==> src/rtl/uart_tx_scheduler_if.sv <==
`default_nettype none
// ============================================================================
//  Interface   : uart_tx_scheduler_if
//  Description : Requester-side byte-stream bus of the UART TX scheduler.
//                One valid/data/last lane per requester plus a per-requester
//                ready returned by the scheduler. A byte moves when valid and
//                ready are both high on the same rising clock edge.
//  Signals     : req_valid [NUM_REQ]              byte valid, per requester
//                req_data  [NUM_REQ*FRAME_WIDTH]  lane i at [i*FRAME_WIDTH +: FRAME_WIDTH]
//                req_last  [NUM_REQ]              byte closes its packet
//                req_ready [NUM_REQ]              one-hot accept pulse
//  Modports    : master - requester side (drives valid/data/last)
//                slave  - scheduler side (drives ready)
//  Revision    : 1.0 - initial release
// ============================================================================
interface uart_tx_scheduler_if #(
    parameter int NUM_REQ     = 4,
    parameter int FRAME_WIDTH = 8
);
    logic [NUM_REQ-1:0]             req_valid;
    logic [NUM_REQ*FRAME_WIDTH-1:0] req_data;
    logic [NUM_REQ-1:0]             req_last;
    logic [NUM_REQ-1:0]             req_ready;

    modport master (
        output req_valid,
        output req_data,
        output req_last,
        input  req_ready
    );

    modport slave (
        input  req_valid,
        input  req_data,
        input  req_last,
        output req_ready
    );
endinterface
`default_nettype wire

==> src/rtl/uart_tx_scheduler.sv <==
`default_nettype none
// ============================================================================
//  Module      : uart_tx_scheduler
//  Description : Shares one UART transmitter among NUM_REQ byte-stream
//                requesters. Round-robin arbitration; a grant is kept for a
//                whole packet (through req_last) or until MAX_BURST frames
//                have been sent, whichever comes first. A granted requester
//                that goes quiet mid-packet is released after HOLD_TIMEOUT
//                clocks. The transmitter is driven through tx_din/tx_start and
//                completion is tracked with tx_ready/tx_done_tick.
//  Parameters  : NUM_REQ       number of requesters (2..8)
//                FRAME_WIDTH   data bits per frame (equal to transmitter's)
//                MAX_BURST     frames per grant before forced re-arbitration
//                HOLD_TIMEOUT  clocks a mid-packet grant waits for valid
//  Ports       : clk           system clock, rising edge
//                reset_n       asynchronous active-low reset
//                req           requester bus (slave modport)
//                tx_din        registered frame, stable from LOAD to done
//                tx_start      start request to the transmitter
//                tx_ready      transmitter idle
//                tx_done_tick  transmitter frame-complete pulse
//                grant_id      current / last granted requester
//                busy          high whenever a grant is active
//                frame_done    registered pulse one clock after tx_done_tick
//  Revision    : 1.0 - initial release
// ============================================================================
module uart_tx_scheduler #(
    parameter int NUM_REQ      = 4,
    parameter int FRAME_WIDTH  = 8,
    parameter int MAX_BURST    = 16,
    parameter int HOLD_TIMEOUT = 1024,
    localparam int IDX_W       = $clog2(NUM_REQ)
) (
    input  wire logic                   clk,
    input  wire logic                   reset_n,
    uart_tx_scheduler_if.slave          req,
    output logic [FRAME_WIDTH-1:0]      tx_din,
    output logic                        tx_start,
    input  wire logic                   tx_ready,
    input  wire logic                   tx_done_tick,
    output logic [IDX_W-1:0]            grant_id,
    output logic                        busy,
    output logic                        frame_done
);

    localparam int BURST_W = $clog2(MAX_BURST + 1);
    localparam int HOLD_W  = (HOLD_TIMEOUT > 1) ? $clog2(HOLD_TIMEOUT) : 1;

    // ------------------------------------------------------------------
    // State encoding
    // ------------------------------------------------------------------
    localparam logic [2:0] ST_IDLE      = 3'd0;
    localparam logic [2:0] ST_LOAD      = 3'd1;
    localparam logic [2:0] ST_START     = 3'd2;
    localparam logic [2:0] ST_WAIT_DONE = 3'd3;
    localparam logic [2:0] ST_NEXT      = 3'd4;
    localparam logic [2:0] ST_HOLD      = 3'd5;

    logic [2:0]             r_state;
    logic [2:0]             w_state_nxt;

    logic [IDX_W-1:0]       r_grant;
    logic [IDX_W-1:0]       r_rr_ptr;
    logic [BURST_W-1:0]     r_burst_cnt;
    logic [HOLD_W-1:0]      r_hold_cnt;
    logic                   r_last;
    logic [FRAME_WIDTH-1:0] r_tx_din;
    logic                   r_frame_done;

    logic                   w_any;
    logic [IDX_W-1:0]       w_pick;
    logic [IDX_W-1:0]       w_cand;
    logic                   w_g_valid;
    logic                   w_g_last;
    logic [FRAME_WIDTH-1:0] w_g_data;
    logic                   w_burst_full;
    logic                   w_hold_expired;
    logic                   w_release;
    logic [NUM_REQ-1:0]     w_req_ready;

    // ------------------------------------------------------------------
    // Round-robin search: first valid index after the last released
    // grant, wrapping modulo NUM_REQ. The pointer itself is checked last,
    // so a requester that just finished yields to everyone else.
    // ------------------------------------------------------------------
    always_comb begin
        w_any  = 1'b0;
        w_pick = r_rr_ptr;
        w_cand = '0;
        for (int i = 1; i <= NUM_REQ; i++) begin
            w_cand = IDX_W'((int'(r_rr_ptr) + i) % NUM_REQ);
            if (!w_any && req.req_valid[w_cand]) begin
                w_any  = 1'b1;
                w_pick = w_cand;
            end
        end
    end

    // ------------------------------------------------------------------
    // Lane of the currently granted requester.
    // ------------------------------------------------------------------
    always_comb begin
        w_g_valid = 1'b0;
        w_g_last  = 1'b0;
        w_g_data  = '0;
        for (int i = 0; i < NUM_REQ; i++) begin
            if (r_grant == IDX_W'(i)) begin
                w_g_valid = req.req_valid[i];
                w_g_last  = req.req_last[i];
                w_g_data  = req.req_data[i*FRAME_WIDTH +: FRAME_WIDTH];
            end
        end
    end

    // Release happens either at the end of a packet/burst or when a
    // mid-packet grant has idled for the full hold window.
    always_comb begin
        w_burst_full   = (r_burst_cnt == BURST_W'(MAX_BURST));
        w_hold_expired = (r_hold_cnt == HOLD_W'(HOLD_TIMEOUT - 1));
        w_release      = ((r_state == ST_NEXT) && (r_last || w_burst_full)) ||
                         ((r_state == ST_HOLD) && !w_g_valid && w_hold_expired);
    end

    // ------------------------------------------------------------------
    // FSM: state register
    // ------------------------------------------------------------------
    always_ff @(posedge clk or negedge reset_n) begin
        if (!reset_n) begin
            r_state <= ST_IDLE;
        end else begin
            r_state <= w_state_nxt;
        end
    end

    // ------------------------------------------------------------------
    // FSM: next-state logic
    // ------------------------------------------------------------------
    always_comb begin
        w_state_nxt = r_state;
        case (r_state)
            ST_IDLE: begin
                if (w_any) begin
                    w_state_nxt = ST_LOAD;
                end
            end
            ST_LOAD: begin
                w_state_nxt = w_g_valid ? ST_START : ST_HOLD;
            end
            ST_START: begin
                // Hold the start request until the transmitter shows it
                // has taken the frame by dropping tx_ready.
                if (!tx_ready) begin
                    w_state_nxt = ST_WAIT_DONE;
                end
            end
            ST_WAIT_DONE: begin
                if (tx_done_tick) begin
                    w_state_nxt = ST_NEXT;
                end
            end
            ST_NEXT: begin
                w_state_nxt = w_release ? ST_IDLE : ST_LOAD;
            end
            ST_HOLD: begin
                // A returning valid wins over an expiring hold window.
                if (w_g_valid) begin
                    w_state_nxt = ST_LOAD;
                end else if (w_hold_expired) begin
                    w_state_nxt = ST_IDLE;
                end
            end
            default: begin
                w_state_nxt = ST_IDLE;
            end
        endcase
    end

    // ------------------------------------------------------------------
    // FSM: outputs decoded from the state register
    // ------------------------------------------------------------------
    always_comb begin
        w_req_ready = '0;
        tx_start    = 1'b0;
        busy        = (r_state != ST_IDLE);
        case (r_state)
            ST_LOAD: begin
                if (w_g_valid) begin
                    w_req_ready[r_grant] = 1'b1;
                end
            end
            ST_START: begin
                tx_start = 1'b1;
            end
            default: begin
                tx_start = 1'b0;
            end
        endcase
    end

    assign req.req_ready = w_req_ready;

    // ------------------------------------------------------------------
    // Grant, round-robin pointer and per-grant counters
    // ------------------------------------------------------------------
    always_ff @(posedge clk or negedge reset_n) begin
        if (!reset_n) begin
            r_grant     <= '0;
            r_rr_ptr    <= IDX_W'(NUM_REQ - 1);
            r_burst_cnt <= '0;
        end else begin
            if ((r_state == ST_IDLE) && w_any) begin
                r_grant     <= w_pick;
                r_burst_cnt <= '0;
            end else if ((r_state == ST_WAIT_DONE) && tx_done_tick && !w_burst_full) begin
                r_burst_cnt <= r_burst_cnt + 1'b1;
            end
            if (w_release) begin
                r_rr_ptr <= r_grant;
            end
        end
    end

    // Hold window counter: runs only while parked in HOLD, cleared on exit.
    always_ff @(posedge clk or negedge reset_n) begin
        if (!reset_n) begin
            r_hold_cnt <= '0;
        end else if ((r_state == ST_HOLD) && !w_g_valid && !w_hold_expired) begin
            r_hold_cnt <= r_hold_cnt + 1'b1;
        end else begin
            r_hold_cnt <= '0;
        end
    end

    // ------------------------------------------------------------------
    // Frame data capture and completion pulse
    // ------------------------------------------------------------------
    always_ff @(posedge clk or negedge reset_n) begin
        if (!reset_n) begin
            r_tx_din     <= '0;
            r_last       <= 1'b0;
            r_frame_done <= 1'b0;
        end else begin
            if ((r_state == ST_LOAD) && w_g_valid) begin
                r_tx_din <= w_g_data;
                r_last   <= w_g_last;
            end
            // Ticks outside WAIT_DONE belong to nobody and are dropped.
            r_frame_done <= (r_state == ST_WAIT_DONE) && tx_done_tick;
        end
    end

    assign tx_din     = r_tx_din;
    assign grant_id   = r_grant;
    assign frame_done = r_frame_done;

endmodule
`default_nettype wire

==> src/flat_wrapper.sv <==
// flat-port wrapper written by rule: the top's interface ports become plain ports
module uart_tx_scheduler_flat 
#(
    parameter int NUM_REQ      = 4,
    parameter int FRAME_WIDTH  = 8,
    parameter int MAX_BURST    = 16,
    parameter int HOLD_TIMEOUT = 1024,
    localparam int IDX_W       = $clog2(NUM_REQ)
)
  (clk, reset_n, tx_din, tx_start, tx_ready, tx_done_tick, grant_id, busy, frame_done, req_req_valid, req_req_data, req_req_last, req_req_ready);
  uart_tx_scheduler_if #(.NUM_REQ(NUM_REQ), .FRAME_WIDTH(FRAME_WIDTH)) req_i ();
  input  wire logic clk;
  input  wire logic reset_n;
  output logic [FRAME_WIDTH-1:0] tx_din;
  output logic tx_start;
  input  wire logic tx_ready;
  input  wire logic tx_done_tick;
  output logic [IDX_W-1:0] grant_id;
  output logic busy;
  output logic frame_done;
  input wire logic [$bits(req_i.req_valid)-1:0] req_req_valid;
  input wire logic [$bits(req_i.req_data)-1:0] req_req_data;
  input wire logic [$bits(req_i.req_last)-1:0] req_req_last;
  output wire logic [$bits(req_i.req_ready)-1:0] req_req_ready;
  assign req_i.req_valid = req_req_valid;
  assign req_i.req_data = req_req_data;
  assign req_i.req_last = req_req_last;
  assign req_req_ready = req_i.req_ready;
  uart_tx_scheduler #(.NUM_REQ(NUM_REQ), .FRAME_WIDTH(FRAME_WIDTH), .MAX_BURST(MAX_BURST), .HOLD_TIMEOUT(HOLD_TIMEOUT)) u_core (.clk(clk), .reset_n(reset_n), .req(req_i), .tx_din(tx_din), .tx_start(tx_start), .tx_ready(tx_ready), .tx_done_tick(tx_done_tick), .grant_id(grant_id), .busy(busy), .frame_done(frame_done));
endmodule
==> config.mk <==
export PLATFORM = ihp-sg13g2
export DESIGN_NAME = uart_tx_scheduler_flat
export DESIGN_NICKNAME = d
export VERILOG_FILES = /design/src/rtl/uart_tx_scheduler_if.sv /design/src/rtl/uart_tx_scheduler.sv /design/src/flat_wrapper.sv
export SDC_FILE = /design/constraint.sdc
export NUM_CORES = 1
export LEC_CHECK = 0
export BUFFER_PORTS_ARGS = -buffer_cell sg13g2_buf_2
export CORE_ASPECT_RATIO = 0.7
export CORE_UTILIZATION = 39
export CTS_CLUSTER_DIAMETER = 80
export CTS_CLUSTER_SIZE = 5
export DETAILED_ROUTE_END_ITERATION = 16
export GPL_TIMING_DRIVEN = 0
export PLACE_DENSITY = 0.59
export SETUP_SLACK_MARGIN = 0.4
export SYNTH_ARGS = -nofsm -noshare
export SYNTH_HDL_FRONTEND = slang
export SYNTH_SLANG_ARGS = --single-unit
==> constraint.sdc <==
create_clock -name clk -period 3.18 [get_ports clk]
set_input_delay 0.636 -clock clk [delete_from_list [all_inputs] [get_ports clk]]
set_output_delay 0.636 -clock clk [all_outputs]
set_load 0.01 [all_outputs]
Word-level counts from Yosys, hierarchy flattened
Cells that the tools add are included.
{"block": "classes", "add_sub_neg": 6, "magnitude_cmp": 6, "eq_ne": 14, "mux": 44, "reduce_logical": 25}
{"op": "8-bit 2-to-1 mux", "n": 4}
{"op": "1-bit 2-to-1 mux", "n": 19}
{"op": "3-bit 2-to-1 mux", "n": 6}
{"op": "3-bit one-hot mux with 6 select lines", "n": 1}
{"op": "2-bit by 3-bit less-than comparator with 1-bit output (second input constant)", "n": 5}
{"op": "1-bit logical AND", "n": 12}
{"op": "10-bit by 1-bit adder with 10-bit output (second input constant)", "n": 1}
{"op": "10-bit == test (second input constant)", "n": 1}
{"op": "10-bit 2-to-1 mux", "n": 1}
{"op": "5-bit 2-to-1 mux", "n": 2}
{"op": "1-bit binary-select mux with 2-bit select", "n": 4}
{"op": "2-bit 2-to-1 mux", "n": 4}
{"op": "4-bit 2-to-1 mux", "n": 2}
{"op": "3-bit by 2-bit == test with 1-bit output (second input constant)", "n": 2}
{"op": "3-bit == test (second input constant)", "n": 2}
{"op": "1-bit logical NOT", "n": 6}
{"op": "5-bit by 1-bit adder with 5-bit output (second input constant)", "n": 1}
{"op": "5-bit == test (second input constant)", "n": 1}
{"op": "2-bit by 1-bit adder with 2-bit output (second input constant)", "n": 2}
{"op": "2-bit adder (second input constant)", "n": 2}
{"op": "2-bit == test (second input constant)", "n": 2}
{"op": "2-bit inequality test (second input constant)", "n": 2}
{"op": "4-bit AND reduction", "n": 1}
{"op": "3-bit by 1-bit == test with 1-bit output (second input constant)", "n": 1}
{"op": "other kinds (10)", "n": 11}
{"block": "totals", "register_bits": 32, "out_inout_bits": 17}

Logic depth before layout (Yosys ltp)
Gate-level depths: netlist (run 1).
{"block": "logic_depth", "ltp_word": 15, "ltp_mapped": 6, "depth_no_buf": 4}

Worst setup path after synthesis (run 1)
No wires, ideal clock.
{"block": "synth_path", "path_type": "input to output", "startpoint": "in req_req_valid[0]", "endpoint": "out req_req_ready[0]", "arrival_ns": 0.798, "t_required_ns": 2.544, "path_slack_ns": 1.746, "cell_stages": 1, "cell_sequence": "and4_1"}
{"block": "synth_via", "elab_chain_cells": 6}
{"item": "start, declared", "line": "flat_wrapper.sv:21", "text": "input wire logic [$bits(req_i.req_valid)-1:0] req_req_valid;"}
{"item": "1-bit 2-to-1 mux (4 in a row)", "line": "uart_tx_scheduler.sv:107", "text": "if (r_grant == IDX_W'(i)) begin"}
{"item": "4-bit 2-to-1 mux", "line": "uart_tx_scheduler.sv:187", "text": "if (w_g_valid) begin"}
{"item": "4-bit 2-to-1 mux", "line": "uart_tx_scheduler.sv:185", "text": "case (r_state)"}
{"item": "end, declared", "line": "flat_wrapper.sv:24", "text": "output wire logic [$bits(req_i.req_ready)-1:0] req_req_ready;"}
No other way between the ends.

Final worst setup path (run 1)
{"block": "layout_path", "startpoint": "reg u_core.r_state[0]", "endpoint": "out req_req_ready[0]"}
{"block": "layout_via", "elab_chain_cells": 2}
{"item": "start, declared", "line": "uart_tx_scheduler.sv:59", "text": "logic [2:0] r_state;"}
{"item": "start signal, assigned", "line": "uart_tx_scheduler.sv:131", "text": "r_state <= w_state_nxt;"}
{"item": "3-bit by 1-bit == test with 1-bit output", "line": "uart_tx_scheduler.sv:185"}
{"item": "4-bit 2-to-1 mux", "line": "uart_tx_scheduler.sv:185"}
No other way between the ends.

==> results.md, run 1 <==
* Initial DRC Count at 107
* Synthesized area at 3337 um2
* Vias per std cell at 6.071
* Clock tree from TritonCTS: done
* CORE AREA at 8310 um2
* Non-Filler Instances at 252
* Share of the synthesized area in the top cell type at 46.98%
* Gr ovfl total at 0
* Final ANT Viol Nets at 0
* Overall die height at 112.4 um
* Max VDD drop at 0.003915 V
* Wire length of the first global-routing pass at 10860 um
* Synthesis Warnings at 1
* Compound-cell area share of the yosys netlist at 5.436%
* Postcts setup bufs at 0
* Sinks on the clock net at 32
* Metal2 WL at 3852 um
* Critical Setup Path Class: flip-flop to output pin
* Worst slew margin relative to its limit at 88.55%
* Count of hold-fix buffers inserted at cts at 0
* Instance count after placement with tap cells included at 243
* Hold Violations, Final at 0
* Peak Freq at 0.5099 GHz
* Largest net degree at the start of global routing at 9
* Tap Cells at 0
* Routed wire length on Metal4 at 41 um
* Avg Inst Size Synth at 19.51 um2
* Antenna cells at 0
* Number of I/O port buffers at 60
* Status: finished, final reports clean
* HPWL Detailed at 5522 um
* Arrival time at the worst endpoint at 1.33 ns
* Power Dens Cells at 375.7 nW/um2
* Crit start category: flip-flop
* Number of max-cap violations at 0
* Pins Over Slew Limit at 0
* Wire length after detailed routing at 6956 um
* Post-synth top cells: sg13g2_dfrbpq_1 (32), sg13g2_nor2_1 (21), sg13g2_mux2_1 (12), sg13g2_nand2_1 (11), sg13g2_mux4_1 (10)
* Area growth syn-to-layout at 22.84%
* Post-CTS resize count at 0
* Share of the clock period used by the worst path after layout at 61.68%
* Worst min-delay path class: flip-flop to flip-flop
* Multiplexer share of the synthesized area at 17.94%
* Die area at 16360 um2
* RSZ-0062 raised after global routing: no
* Library cell occupying the most area in the post-synthesis netlist: sg13g2_dfrbpq_1
* Post-synthesis sequential area ratio at 46.98%
* Number of nets in the finished design at 298
* Post-detailed-route DRC marker count at 0
* Net count after synthesis at 215
* Maximum fanout count along the critical path at 8
* Number of flip-flops and latches in the synthesized netlist at 32
* Gate count after technology mapping at 171
* Die X-Extent at 145.6 um
* Iteration count of the initial detailed-routing pass at 5
* Final Wtd Congestion at 0.4982
* H-tree lvl count at 3
* Number of rows in the core area at 20
* Final period demand of the worst path at 1.961 ns
* Clock slew at the register clock pins of the worst setup and hold paths at 0.04 ns
* Clock latency reported for the late side of the worst-skew pair at 0.22 ns
* Total number of vias at 1530
* Max-fanout violation count at 0
* Cell with the most instances after synthesis: sg13g2_dfrbpq_1
* Largest family of logic cells by synthesized area: simple AND/OR/NAND/NOR gates
* Static leakage at 284.6 nW
* Summed negative setup slack over all endpoints at 0 ns
* Transition at the pin with the smallest max-transition slack at 0.2872 ns
* Critical path required time at 2.54 ns
* Share of the synthesized netlist area taken by xor and xnor gates at 6.090%
* Routed wirelength normalized by instance count at 27.60 um
* Distinct cell type count of the synthesized netlist at 30
* Routed length on Metal3 at 3063 um
* Clock tree buffer depth at 2
* Clock tree root driver cell: sg13g2_buf_4
* Initial Utilization at 40.15%
* Share of post-route cells with drive strength above 1 at 29.76%
* Final worst clock skew at 0.004931 ns
* Final setup violation count at 0
* IO Pins at 61
* Number of buffers created by CTS at 9
* Cell types with the largest area share after synthesis: sg13g2_dfrbpq_1 (47%), sg13g2_mux4_1 (11%), sg13g2_mux2_1 (6.5%)
* Initial antenna violation count at 0
* Critical Path Sink Type: output pin
* Primary FF master, synth: sg13g2_dfrbpq_1
* Total global routing track utilization at 6.087%
* Fraction of the mapped netlist area in simple logic gates at 19.47%
* Via count of the first global-routing pass at 1699
[final timing paths]
path                            cells past startpoint                             end  slack (ns)                           start
worst max register to register                      8    u_core.tx_din[4]$_DFFE_PN0P_        1.65   u_core.r_state[0]$_DFFE_PN0P_
worst min register to register                      1  u_core.r_hold_cnt[0]$_DFF_PN0_        0.32  u_core.r_hold_cnt[0]$_DFF_PN0_
min in group asynchronous                           2    u_core.tx_din[2]$_DFFE_PN0P_        0.78                         reset_n
max in group asynchronous                           3   u_core.r_state[2]$_DFFE_PN0P_        2.06                         reset_n
worst max-delay path                                6                req_req_ready[0]        1.22   u_core.r_state[0]$_DFFE_PN0P_
worst min-delay path                                1  u_core.r_hold_cnt[0]$_DFF_PN0_        0.32  u_core.r_hold_cnt[0]$_DFF_PN0_
[registers in the layout (all words and copies together), names as in the netlist]
register and cells:
u_core.frame_done 1, u_core.grant_id 2, u_core.r_burst_cnt 5, u_core.r_hold_cnt 10, u_core.r_last 1, u_core.r_rr_ptr 2
u_core.r_state 3, u_core.tx_din 8
[layout by cell type, fill, tap and decap left out]
cell | Yosys | final
sg13g2_and2_1 | 3 | 3
sg13g2_o21ai_1 | 5 | 5
sg13g2_inv_1 | 7 | 7
sg13g2_nand2_1 | 11 | 11
sg13g2_a21oi_1 | 8 | 8
sg13g2_and3_1 | 1 | 1
sg13g2_nand2b_1 | 4 | 4
sg13g2_nor3_2 | 1 | 1
sg13g2_buf_2 | 1 | 61
sg13g2_buf_8 | 1 | 1
sg13g2_nor4_1 | 4 | 4
sg13g2_or3_1 | 2 | 2
sg13g2_mux4_1 | 10 | 10
sg13g2_nand4_1 | 3 | 3
sg13g2_nor3_1 | 4 | 4
sg13g2_or2_1 | 2 | 2
sg13g2_mux2_1 | 12 | 12
sg13g2_a22oi_1 | 2 | 2
sg13g2_nor2_1 | 21 | 21
sg13g2_a221oi_1 | 2 | 2
sg13g2_buf_4 | 2 | 11
sg13g2_nand3_1 | 3 | 3
sg13g2_buf_1 | 5 | 17
sg13g2_xnor2_1 | 6 | 6
sg13g2_dfrbpq_1 | 32 | 32
sg13g2_nor2b_1 | 2 | 2
sg13g2_and4_1 | 7 | 7
sg13g2_xor2_1 | 8 | 8
sg13g2_nor4_2 | 1 | 1
sg13g2_a21o_1 | 1 | 1
[critical path: stages (launching register included)]
cell and delay (ns):
sg13g2_dfrbpq_1 0.17, sg13g2_buf_2 0.07, sg13g2_buf_1 0.16, sg13g2_nand2b_1 0.18, sg13g2_nor2_1 0.22, sg13g2_and4_1 0.21
sg13g2_buf_2 0.09
[stage by stage]
stage	hold slack [ns]	utilization [%]	total power [W]	setup slack, ns	area (um2)
final	0.3161	49.32	0.001540	1.219	4099
after global routing	0.3314	49.32	0.001628	1.039	4099
after CTS	0.3184	49.32	0.001555	1.181	4099
after detailed placement	0.3071	47.75	0.001355	1.411	3968
after global placement	0.3007	46.70	0.001334	1.557	3881
after floorplan	0.2795	-	0.001170	1.746	3337
[cells by family (layout without fill, tap and decap cells)]
group,Yosys count,count (layout)
XOR/XNOR,14,14
AND/OR/NAND/NOR,69,69
buffers and inverters,16,97
flip-flops,32,32
AO/OA/AOI/OAI,18,18
multiplexers,22,22
[report_power, final]
group,total (W),switching [W],internal (W)
combinational,0.000591,0.000260,0.000331
clock,0.000195,0.0000917,0.000103
sequential,0.000754,0.0000502,0.000703
total,0.00154,0.000402,0.00114
[routing by layer]
| layer | global-route usage, % | share of wire [%] |
|---|---|---|
| Metal5 | 0 | 0 |
| Metal4 | 0 | 0.59 |
| Metal3 | 9.734 | 44 |
| Metal2 | 15.43 | 55 |
[cell type report]
cell class | instances | area (um2)
inverter | 7 | 38.10
timing repair buffer | 72 | 631.4
sequential | 32 | 1568
fill | 488 | 4211
buffer | 9 | 97.98
clock buffer | 9 | 130.6
multi-input combinational | 123 | 1633
No activity file was read; power rests on OpenSTA's default activity.
==> run 2: changes to the inputs <==
--- a/config.mk
+++ b/config.mk
@@ -12,7 +12,7 @@
 export CTS_CLUSTER_SIZE = 5
 export DETAILED_ROUTE_END_ITERATION = 16
 export GPL_TIMING_DRIVEN = 0
-export PLACE_DENSITY = 0.59
+export PLACE_DENSITY = 0.62
 export SETUP_SLACK_MARGIN = 0.4
 export SYNTH_ARGS = -nofsm -noshare
 export SYNTH_HDL_FRONTEND = slang
==> constraint.sdc (replaced) <==
create_clock -name clk -period 1.7 [get_ports clk]
set_input_delay 0.34 -clock clk [delete_from_list [all_inputs] [get_ports clk]]
set_output_delay 0.34 -clock clk [all_outputs]
set_load 0.01 [all_outputs]
==> run 2 against run 1 <==
  * Clock-buffer cell count unchanged
  * Register-to-register slack worse by 1.3 ns
  * Via count down 0.92%
  * Global-route usage down 0.056 points
  * Critical path depth unchanged
  * Final cell count up 3.6%
  * Combinational power up 110%
  * Power up 99%
  * Design area up 4.7%
  * Flip-flop and latch count unchanged
  * Utilization up 2.3 points
  * Critical endpoint unchanged
  * Largest cell class unchanged
==> results.md, run 2 (synthesized netlist as in run 1, its figures left out) <==
* Gr ovfl total at 0 (unchanged)
* Initial Utilization at 40.15% (unchanged)
* Clock slew at the register clock pins of the worst setup and hold paths at 0.04 ns (about the same)
* Largest register by flop count: u_core.r_hold_cnt
* HPWL Detailed at 5468 um (-0.97%)
* Post-detailed-route DRC marker count at 0 (unchanged)
* Critical register-to-register path endpoint: u_core.tx_din[2]$_DFFE_PN0P_
* Overall die height at 112.4 um (unchanged)
* Summed negative setup slack over all endpoints at 0 ns (unchanged)
* Largest net degree at the start of global routing at 9 (unchanged)
* RSZ-0062 raised after global routing: yes
* Initial DRC Count at 96 (-10%)
* Clock tree buffer depth at 2 (unchanged)
* Sinks on the clock net at 32 (unchanged)
* Transition at the pin with the smallest max-transition slack at 0.2838 ns (-0.003314 ns)
* Clock latency reported for the late side of the worst-skew pair at 0.22 ns (about the same)
* Largest delay contributor family on the critical path: simple AND/OR/NAND/NOR gates
* Final worst slack at 0.3479 ns (-0.8708 ns)
* Power Dens Cells at 714.2 nW/um2 (+90%)
* Number of buffer and inverter stages on the critical path at 3 (unchanged)
* CORE AREA at 8310 um2 (unchanged)
* Share of the clock period used by the worst path after layout at 79.53%
* Worst setup startpoint: u_core.r_state[2]$_DFFE_PN0P_
* Wire length after detailed routing at 6897 um (-0.85%)
* Total number of vias at 1516 (-0.92%)
* Initial antenna violation count at 0 (unchanged)
* Critical Setup Path Class: flip-flop to output pin
* Die X-Extent at 145.6 um (unchanged)
* Post-placement setup slack at 0.2499 ns (-1.161 ns)
* Critical Path Sink Type: output pin
* Wire length of the first global-routing pass at 10780 um (-0.79%)
* Start of the worst register-to-register path: u_core.r_state[2]$_DFFE_PN0P_
* Final Wtd Congestion at 0.4858 (-2.5%)
* Slowest-stage cell, CP: sg13g2_and4_1
* Delay of the slowest cell on the worst path at 0.19 ns (-0.03 ns)
* Iteration count of the initial detailed-routing pass at 4 (-1)
* Critical path destination: req_req_ready[0]
* Routed wirelength normalized by instance count at 26.43 um (-4.3%)
* Flip-flop count of the largest register after layout at 10 (unchanged)
* Number of nets in the finished design at 307 (+3.0%)
* Crit start category: flip-flop
* Number of max-cap violations at 0 (unchanged)
* Static leakage at 272.8 nW (-4.2%)
* Number of stages on the worst setup path at 6 (unchanged)
* Vias per std cell at 5.808 (-4.3%)
* Maximum fanout count along the critical path at 5 (-3)
* Clock tree from TritonCTS: done
* Reg2reg setup slack at 0.40 ns (-1.25 ns)
* Max VDD drop at 0.005726 V (+46%)
* Number of buffers created by CTS at 9 (unchanged)
* Area growth syn-to-layout at 28.66%
* Worst slew margin relative to its limit at 88.68% (+0.13 points)
* Status: finished, final reports clean
* Count of hold-fix buffers inserted at cts at 0 (unchanged)
* Max-fanout violation count at 0 (unchanged)
* Final period demand of the worst path at 1.352 ns
* Final setup violation count at 0 (unchanged)
* Depth of the worst register-to-register path at 13 (+5)
* Worst min-delay path class: flip-flop to flip-flop
* Final worst clock skew at 0.005983 ns (+0.001053 ns)
* Tap Cells at 0 (unchanged)
* IO Pins at 61 (unchanged)
* Antenna cells at 0 (unchanged)
* Clock tree root driver cell: sg13g2_buf_4
* Arrival time at the worst endpoint at 1.01 ns (-0.32 ns)
* Final ANT Viol Nets at 0 (unchanged)
* Share of post-route cells with drive strength above 1 at 34.87% (+5.1 points)
* Critical path required time at 1.36 ns (-1.18 ns)
* Leading cell types in the layout, fill and taps excluded: sg13g2_buf_2 (64), sg13g2_dfrbpq_1 (30), sg13g2_nor2_1 (20), sg13g2_buf_1 (17), sg13g2_buf_4 (13)
* Die area at 16360 um2 (unchanged)
* Cells along the critical path: buf_4 -> buf_8 -> nand2b_2 -> nor2_2 -> and4_1 -> buf_2
* Peak Freq at 0.7396 GHz
* Pins Over Slew Limit at 0 (unchanged)
* Most common library cell in the layout ignoring fill and taps: sg13g2_buf_2
* Number of rows in the core area at 20 (unchanged)
* H-tree lvl count at 3 (unchanged)
* Number of I/O port buffers at 60 (unchanged)
* Hold Violations, Final at 0 (unchanged)
* Total global routing track utilization at 6.032% (-0.056 points)
* Via count of the first global-routing pass at 1667 (-1.9%)
==> run 2: cell count changes in the layout (fill, tap and decap cells not counted), sizes merged <==
| cell | delta |
|---|---|
| buf | +9 |
==> run 2: worst min-delay path by stage <==
stage	endpoint	depth (start not counted)	slack, ns	start
global route	u_core.r_hold_cnt[0]$_DFF_PN0_	1	0.33	u_core.r_hold_cnt[0]$_DFF_PN0_
CTS	u_core.r_hold_cnt[0]$_DFF_PN0_	1	0.32	u_core.r_hold_cnt[0]$_DFF_PN0_
finish	u_core.r_hold_cnt[0]$_DFF_PN0_	1	0.31	u_core.r_hold_cnt[0]$_DFF_PN0_
detailed placement	u_core.r_hold_cnt[0]$_DFF_PN0_	1	0.30	u_core.r_hold_cnt[0]$_DFF_PN0_
global placement	u_core.r_hold_cnt[0]$_DFF_PN0_	1	0.30	u_core.r_hold_cnt[0]$_DFF_PN0_
floorplan	u_core.r_hold_cnt[0]$_DFF_PN0_	1	0.28	u_core.r_hold_cnt[0]$_DFF_PN0_
==> run 2: where the power goes <==
| group | total (W) | switching (W) | internal [W] |
|---|---|---|---|
| combinational | 0.00127 | 0.000514 | 0.000760 |
| clock | 0.000375 | 0.000181 | 0.000193 |
| sequential | 0.00142 | 0.0000969 | 0.00132 |
| total | 0.00307 | 0.000793 | 0.00227 |
==> run 2: final cells by class <==
class | instances | area [um2]
clock buffers | 9 | 130.6
inverters | 7 | 39.92
repair buffers | 81 | 800.2
multi-input cells | 123 | 1649
fillers | 484 | 4017
flip-flops and latches | 32 | 1571
plain buffers | 9 | 101.6
==> run 2: timing repair <==
item                                    in CTS  in global routing
pin swaps                                    5                  3
endpoints found under the setup margin      12                 16
setup buffers                                7                  2
resized for setup                           19                  8
endpoints found under the hold margin        0                  0
==> run 2: per-stage QoR <==
| stage | instance area, um2 | cells | utilization [%] | power [W] | hold slack [ns] |
|---|---|---|---|---|---|
| global route | 4293 | 261 | 51.66 | 0.003250 | 0.3308 |
| global placement | 3881 | 231 | 46.70 | 0.002493 | 0.3027 |
| CTS | 4226 | 259 | 50.85 | 0.003030 | 0.3165 |
| detailed placement | 3968 | 243 | 47.75 | 0.002528 | 0.3048 |
| floorplan | 3337 | 171 | - | 0.002188 | 0.2795 |
| finish | 4293 | 261 | 51.66 | 0.003066 | 0.3135 |
==> run 2: routing by layer <==
layer | share of wire, % | GRT usage (%) | vias up | wire (um)
Metal1 | - | - | 835 | -
Metal2 | 56 | 15.28 | 673 | 3873
Metal3 | 43 | 9.649 | 8 | 2963
Metal4 | 0.87 | 0 | 0 | 60
Metal5 | 0 | 0 | - | 0
==> run 2: worst reg2reg max path: cells and delay by family (launching register included) <==
family,cells,stage delay (ns)
buffers and inverters,9,0.65
and+or+nand+nor,3,0.24
muxes,1,0.13
DFF,1,0.17
